===== src/rtl/free_list_ctrl.sv =====
// Rename-stage allocation controller for the physical-register free list.
// Grants in-order pops against a shadow occupancy count and sequences mispredict recovery.
module free_list_ctrl #(
  parameter int N                   = 3,
  parameter int SIZE                = 64,  // PHYS_REG_SZ_R10K
  parameter int RECOVER_CYCLES      = 1,
  parameter int FREE_LIST_CTR_WIDTH = $clog2(SIZE + 1)
) (
  input  logic                           clock,
  input  logic                           reset,
  input  logic [N-1:0]                   alloc_req,
  input  logic [N-1:0]                   free_valid,
  input  logic                           squash_req,
  input  logic [FREE_LIST_CTR_WIDTH-1:0] rrat_counter,
  output logic [N-1:0]                   pop_en,
  output logic [N-1:0]                   alloc_grant,
  output logic                           dispatch_stall,
  output logic                           rat_squash,
  output logic [FREE_LIST_CTR_WIDTH-1:0] avail_count,
  output logic                           recovering
);

  localparam int CW = FREE_LIST_CTR_WIDTH;
  localparam int RW = (RECOVER_CYCLES > 0) ? $clog2(RECOVER_CYCLES + 1) : 1;

  localparam logic [CW:0]   SIZE_X   = (CW + 1)'(SIZE);
  localparam logic [CW:0]   ONE_X    = (CW + 1)'(1);
  localparam logic [RW-1:0] REC_INIT = RW'(RECOVER_CYCLES);
  localparam logic [RW-1:0] REC_ONE  = RW'(1);

  typedef enum logic [1:0] {
    S_NORMAL  = 2'd0,
    S_SQUASH  = 2'd1,
    S_RECOVER = 2'd2
  } state_e;

  state_e          state_q;
  logic [CW-1:0]   count_q;
  logic [CW-1:0]   count_d;
  logic [RW-1:0]   rcnt_q;
  logic            rat_squash_q;
  logic            recovering_q;

  logic [N-1:0]    grant;
  logic            blocked;
  logic [CW:0]     granted;
  logic [CW:0]     sum_x;
  logic [CW:0]     rrat_x;

  function automatic logic [CW:0] popcnt(input logic [N-1:0] v);
    logic [CW:0] c;
    c = '0;
    for (int i = 0; i < N; i++) begin
      if (v[i]) c = c + ONE_X;
    end
    return c;
  endfunction

  // In-order prefix grant: the first refused requester blocks every younger slot.
  always_comb begin
    grant   = '0;
    blocked = 1'b0;
    granted = '0;
    if (!reset && state_q == S_NORMAL && !squash_req) begin
      for (int i = 0; i < N; i++) begin
        if (alloc_req[i]) begin
          // NOTE: blocking assignments here are intentional; each slot must see the
          // running grant total left by the earlier slots within the same evaluation.
          if (!blocked && granted < {1'b0, count_q}) begin
            grant[i] = 1'b1;
            granted  = granted + ONE_X;
          end else begin
            blocked = 1'b1;
          end
        end
      end
    end
  end

  assign pop_en         = grant;
  assign alloc_grant    = grant;
  assign dispatch_stall = reset | (state_q != S_NORMAL) | squash_req | (|(alloc_req & ~grant));

  // Evaluated one bit wider so pops/pushes cannot wrap before the full-list clamp.
  always_comb begin
    sum_x   = {1'b0, count_q} - popcnt(grant) + popcnt(free_valid);
    rrat_x  = {1'b0, rrat_counter};
    count_d = count_q;
    if (state_q == S_SQUASH) begin
      count_d = (rrat_x > SIZE_X) ? SIZE_X[CW-1:0] : rrat_counter;
    end else begin
      count_d = (sum_x > SIZE_X) ? SIZE_X[CW-1:0] : sum_x[CW-1:0];
    end
  end

  always_ff @(posedge clock) begin
    if (reset) begin
      state_q      <= S_NORMAL;
      count_q      <= SIZE_X[CW-1:0];
      rcnt_q       <= '0;
      rat_squash_q <= 1'b0;
      recovering_q <= 1'b0;
    end else begin
      count_q <= count_d;
      case (state_q)
        S_NORMAL: begin
          if (squash_req) begin
            state_q      <= S_SQUASH;
            rat_squash_q <= 1'b1;
            recovering_q <= 1'b1;
          end
        end
        S_SQUASH: begin
          if (squash_req) begin
            state_q      <= S_SQUASH;
            rat_squash_q <= 1'b1;
            recovering_q <= 1'b1;
          end else if (RECOVER_CYCLES == 0) begin
            state_q      <= S_NORMAL;
            rat_squash_q <= 1'b0;
            recovering_q <= 1'b0;
          end else begin
            state_q      <= S_RECOVER;
            rcnt_q       <= REC_INIT;
            rat_squash_q <= 1'b0;
            recovering_q <= 1'b1;
          end
        end
        S_RECOVER: begin
          if (squash_req) begin
            state_q      <= S_SQUASH;
            rat_squash_q <= 1'b1;
            recovering_q <= 1'b1;
          end else if (rcnt_q <= REC_ONE) begin
            state_q      <= S_NORMAL;
            rcnt_q       <= '0;
            recovering_q <= 1'b0;
          end else begin
            rcnt_q <= rcnt_q - REC_ONE;
          end
        end
        default: begin
          state_q      <= S_NORMAL;
          rat_squash_q <= 1'b0;
          recovering_q <= 1'b0;
        end
      endcase
    end
  end

  assign rat_squash  = rat_squash_q;
  assign recovering  = recovering_q;
  assign avail_count = count_q;

endmodule


===== config.mk =====
export PLATFORM = ihp-sg13g2
export DESIGN_NAME = free_list_ctrl
export DESIGN_NICKNAME = d
export VERILOG_FILES = /design/src/rtl/free_list_ctrl.sv
export SDC_FILE = /design/constraint.sdc
export NUM_CORES = 1
export LEC_CHECK = 0
export BUFFER_PORTS_ARGS = -buffer_cell sg13g2_buf_4
export CAP_MARGIN = 40
export CORE_AREA = 35 35 98 101
export CTS_CLUSTER_DIAMETER = 80
export DETAILED_ROUTE_END_ITERATION = 10
export DIE_AREA = 0 0 133 136
export PLACE_DENSITY = 0.72
export SYNTH_ARGS = -nofsm -noshare
export SYNTH_HDL_FRONTEND = slang
export SYNTH_SLANG_ARGS = --single-unit

===== constraint.sdc =====
create_clock -name clock -period 3.8 [get_ports clock]
set_input_delay 0.38 -clock clock [delete_from_list [all_inputs] [get_ports clock]]
set_output_delay 0.38 -clock clock [all_outputs]
set_load 0.005 [all_outputs]

# After elaboration in Yosys (flattened, before gate mapping)
# Cells that the tools add are included.
# op_classes
add_sub_neg	7
magnitude_cmp	5
n_eq_ne	4
n_mux	36
bitwise_logic	5
n_reduce_logical	12
# ops
operator	count
8-bit 2-to-1 mux	8
8-bit by 1-bit adder with 8-bit output (second input constant)	5
7-bit 2-to-1 mux	3
1-bit 2-to-1 mux	19
8-bit by 7-bit < comparator with 1-bit output	2
8-bit adder	1
8-bit by 7-bit > comparator with 1-bit output (second input constant)	1
7-bit by 8-bit subtractor with 8-bit output	1
7-bit > comparator (second input constant)	1
1-bit by 7-bit < comparator with 1-bit output (first input constant)	1
2-bit case mux with 3 select lines	1
1-bit logical AND	4
1-bit zero test	4
2-bit 2-to-1 mux	2
3-bit AND	1
3-bit 2-to-1 mux	1
3-bit inverter	1
1-bit bitwise OR	3
1-bit case mux with 3 select lines	1
3-bit OR reduction	1
2-bit by 1-bit equality test with 1-bit output (second input constant)	1
2-bit equality test (second input constant)	1
2-bit zero test	1
2-bit by 1-bit inequality test with 1-bit output (second input constant)	1
other kinds (4)	4
# word_totals
ff_bits	11
in_bits	16
out_inout_bits	16
elab_cells	73

# Longest topological paths before layout
# depth
depth_word	24
depth_mapped	11
mapped_depth_nobuf	9

# Worst setup path before layout
# OpenSTA, ideal clock, no wires.
# synth_timing
path_type	input to register
start	in free_valid[1]
end	reg count_q[0], in the netlist avail_count[0]
setup_ns	0.134
t_arrival_ns	1.622
required_ns	3.666
setup_slack_ns	2.044
path_stages	9
path_buffers	1
path_cell_list	o21ai_1 -> a221oi_1 -> or4_1 -> nand3_1 -> a22oi_1 -> buf_4 -> o21ai_1 -> nand4_1 -> o21ai_1
# synth_via
elab_chain_len	7
# synth_rtl
element	line	text
from (decl)	12	input logic [N-1:0] free_valid,
8-bit 2-to-1 mux (*)	54	if (v[i]) c = c + ONE_X;
8-bit by 1-bit adder with 8-bit output	54	
8-bit 2-to-1 mux (*)	54	
8-bit adder (*)	86	sum_x = {1'b0, count_q} - popcnt(grant) + popcnt(free_valid);
8-bit by 7-bit > comparator with 1-bit output	92	count_d = (sum_x > SIZE_X) ? SIZE_X[CW-1:0] : sum_x[CW-1:0];
7-bit 2-to-1 mux (*)	92	
7-bit 2-to-1 mux (*)	89	if (state_q == S_SQUASH) begin
to (signal assigned)	99	count_q <= SIZE_X[CW-1:0];
to (signal assigned)	104	count_q <= count_d;
to (decl)	38	logic [CW-1:0] count_q;
# Every way passes the cells marked *; elsewhere a longest branch is shown, timed or not.
# A chain may end at the register's enable or synchronous reset.

# Worst setup path after layout
# layout_timing
start	reg count_q[1], in the netlist avail_count[1]
end	reg count_q[4], in the netlist avail_count[4]
# layout_via
elab_chain_len	20
word_cells_on_any_way	37
cone_classes	add/sub (5); order compare (4); mux (24); reduce/logical (4)
# layout_rtl
element	line	text
1-bit by 7-bit < comparator with 1-bit output	69	if (!blocked && granted < {1'b0, count_q}) begin
1-bit 2-to-1 mux	69	
1-bit 2-to-1 mux	66	if (alloc_req[i]) begin
8-bit 2-to-1 mux or 1-bit 2-to-1 mux (tied branches)	64	if (!reset && state_q == S_NORMAL && !squash_req) begin
8-bit by 7-bit < comparator with 1-bit output or 1-bit zero test (tied branches)	69	
1-bit logical AND	69	
8-bit 2-to-1 mux or 1-bit 2-to-1 mux (tied branches)	69	
8-bit 2-to-1 mux or 1-bit 2-to-1 mux (tied branches)	66	
[4 not listed]	--	
1-bit 2-to-1 mux	66	
3-bit 2-to-1 mux	64	
8-bit 2-to-1 mux	54	
7-bit by 8-bit subtractor with 8-bit output (*)	86	
8-bit adder (*)	86	
8-bit by 7-bit > comparator with 1-bit output	92	
7-bit 2-to-1 mux (*)	92	
7-bit 2-to-1 mux (*)	89	
# Every way passes the cells marked *; elsewhere a longest branch is shown, timed or not. The select of a mux whose other input is x is not followed.

==> metrics.md <==
| Metric | Value |
|---|---|
| Cts bufs inserted | 3 |
| Final Non-Filler Cells | 179 |
| Outcome | finished, final reports clean |
| HP Class | reg -> reg |
| Syn. warnings | 1 |
| Most common cell after layout, fill and taps aside | buf_4 |
| Netlist Area Pre-Place | 1830 um^2 |
| Syn Inst Count | 138 |
| R2R setup slack | 1.69 ns |
| Ratio of cells with drive above 1 in the final layout | 21.2% |
| # rows | 16 |
| Core area | 3800 um^2 |
| Initial Util | 48.1% |
| Sequential area share after synthesis | 29.4% |
| Critical-path maximum fanout | 7 |
| DR vias/cell | 5.85 |
| RSZ-0062 raised after global routing | no |
| #FFs+latches synth | 11 |
| Post-CTS Setup Bufs | 0 |
| Most used DFF post-synth | dfrbpq_1 |
| Top sig layer | Metal4 |
| Slew HR | 83.9% |
| Initial antenna violation count | 0 |
| Most frequent cells in the layout | buf_4, nand2_1, o21ai_1 |
| Tap cells | 0 |
| Lkg Pwr | 106 nW |
| Crit start category | flip-flop |
| Post-route setup TNS | 0 ns |
| Worst-path cell chain | buf_1 -> inv_1 -> a21oi_1 -> nor3_2 -> or4_1 -> nand3_1 -> a22oi_1 -> o21ai_1 -> nand4_1 -> o21ai_1 |
| Post-Place Cells | 175 |
| Slowest cell on the critical path | nand4_1 |
| Critical Path Most Common Cell | o21ai_1 |
| Port bufs | 31 |
| CP required | 3.82 ns |
| Total die area | 18100 um^2 |
| Setup WS post-layout | 1.69 ns |
| CTS hold repair buffers | 0 |
| Total gr overflow | 0 |
| WL/cell | 24.0 um |
| Largest stage delay, worst path | 0.36 ns |
| Largest area contributor in the netlist | dfrbpq_1 |
| Crit. End Element | flip-flop |
| WL Metal2 | 2230 um |
| Unique cell type count in the Yosys netlist | 30 |
| Hold Violations, Final | 0 |
| Length of routed Metal4 wiring | 28 um |
| Metal3 WL post-DR | 2030 um |
| Total Nets Final | 196 |
| H-tree levels | 1 |
| Maximum VDD drop | 1.79 mV |
| First drt pass iteration count | 4 |
| N_diodes | 0 |
| Synth top area share | 29.4% |
| Via count | 1048 |
| Final GP Congestion | 0.502 |
| Clock Tree Root | buf_2 |
| Max-fanout violation count | 0 |
| Initial drt markers | 35 |
| Post-Route Skew | 0.00386 ns |
| Clk Latency, worst-skew pair | 0.16 ns |
| Maximum clock rate | 0.474 GHz |
| TritonCTS clock tree | done |
| IO Pins | 32 |
| DRC Markers | 0 |
| Total GRT Usage | 3.17% |
| DRT Wirelength | 4290 um |
| Reg clk slew, reported paths | 0.07 ns |
| Die W | 133 um |
| First-pass GRT wire length | 6420 um |
| CTS Buffer Depth | 2 |
| Dpl hpwl | 3660 um |
| Final Util | 60.9% |
| Kind of critical path | reg -> reg |
| Worst endpoint data arrival time | 2.13 ns |
| DRT antenna net count | 0 |
| Tcrit/Tclk final | 55.5% |
| Worst-margin pin slew | 0.404 ns |
| Max-slew violation count | 0 |
| Largest net degree at the start of global routing | 9 |
| Setup-failing EPs final | 0 |
| Fin crit period | 2.11 ns |
| # Max-Cap Violations | 0 |
| Post-CTS Resized | 0 |
| Syn Area/Cell | 13.3 um^2 |
| Ranking of synthesized cells by area | dfrbpq_1, o21ai_1, nand2_1, xnor2_1, a21oi_1 |
| Pre-CTS WS | 1.58 ns |
| Cell Pwr Density | 170 nW/um^2 |
| Vias in the first global route | 1048 |
| Synth-to-Final Area Change | 26.6% |
| Chip height | 136 um |
| Clk sinks | 11 |
==> per-stage QoR <==
stage	total power [mW]	hold slack (ns)	cell area [um^2]
2_1_floorplan	0.308	0.288	1900
3_3_place_gp	0.354	0.302	2280
3_5_place_dp	0.357	0.310	2280
4_1_cts	0.398	0.329	2320
5_1_grt	0.417	0.343	2320
6_report	0.394	0.324	2320
==> power breakdown <==
| part | total (mW) | internal (mW) | switching, mW |
|---|---|---|---|
| clock | 0.0404 | 0.0166 | 0.0238 |
| sequential | 0.191 | 0.176 | 0.0150 |
| combinational | 0.163 | 0.0835 | 0.0796 |
| total | 0.394 | 0.276 | 0.118 |
==> metal layers <==
metal / vias to the layer above / track usage, %
Metal1: 562 / -
Metal2: 475 / 7.68
Metal3: 11 / 5.26
Metal4: 0 / 0
Metal5: - / 0
==> logic make-up after synthesis <==
family	count (synthesis)	share of synthesized area (%)
compound gates	36	20.2
xor+xnor	9	7.14
buf+inv	15	7.24
flops	11	29.4
mux	4	3.96
other cells	1	0.396
simple gates	62	31.6
==> critical path: cells and delay by family (launching register included) <==
| kind | cells | cell delay (ns) |
|---|---|---|
| flip-flops | 1 | 0.26 |
| AO/OA/AOI/OAI | 4 | 0.67 |
| AND/OR/NAND/NOR | 4 | 0.73 |
| buffers and inverters | 2 | 0.31 |
==> layout make-up <==
cell class	count	area, um^2
clock buffer	3	27.2
sequential	11	539
inverter	9	49.0
multi-input combinational	111	1150
timing repair buffer	33	464
tie	11	79.8
clock inverter	1	5.44
fill	209	1490
==> cell usage after synthesis (4+ instances only) <==
cell type  instances
inv_1              9
xnor2_1            7
a21oi_1            9
dfrbpq_1          11
nand2b_1           5
mux2_1             4
nand3_1            5
nor2_1            11
a22oi_1            4
or2_1              4
a21o_1             4
nor3_1             5
o21ai_1           15
nand2_1           16
==> sequential cells by signal, indices dropped and copies added, names as in the netlist <==
name / flops
recovering: 1
rat_squash: 1
avail_count: 7
state_q: 2
==> final timing paths <==
kind	from	end	cells past startpoint
min reg2reg	rat_squash$_SDFFE_PP0P_	rat_squash$_SDFFE_PP0P_	1
max	avail_count[1]$_SDFF_PP0_	avail_count[4]$_SDFF_PP0_	10
max reg2reg	avail_count[1]$_SDFF_PP0_	avail_count[4]$_SDFF_PP0_	10
min	rat_squash$_SDFFE_PP0P_	rat_squash$_SDFFE_PP0P_	1
No activity file was read; power rests on OpenSTA's default activity.
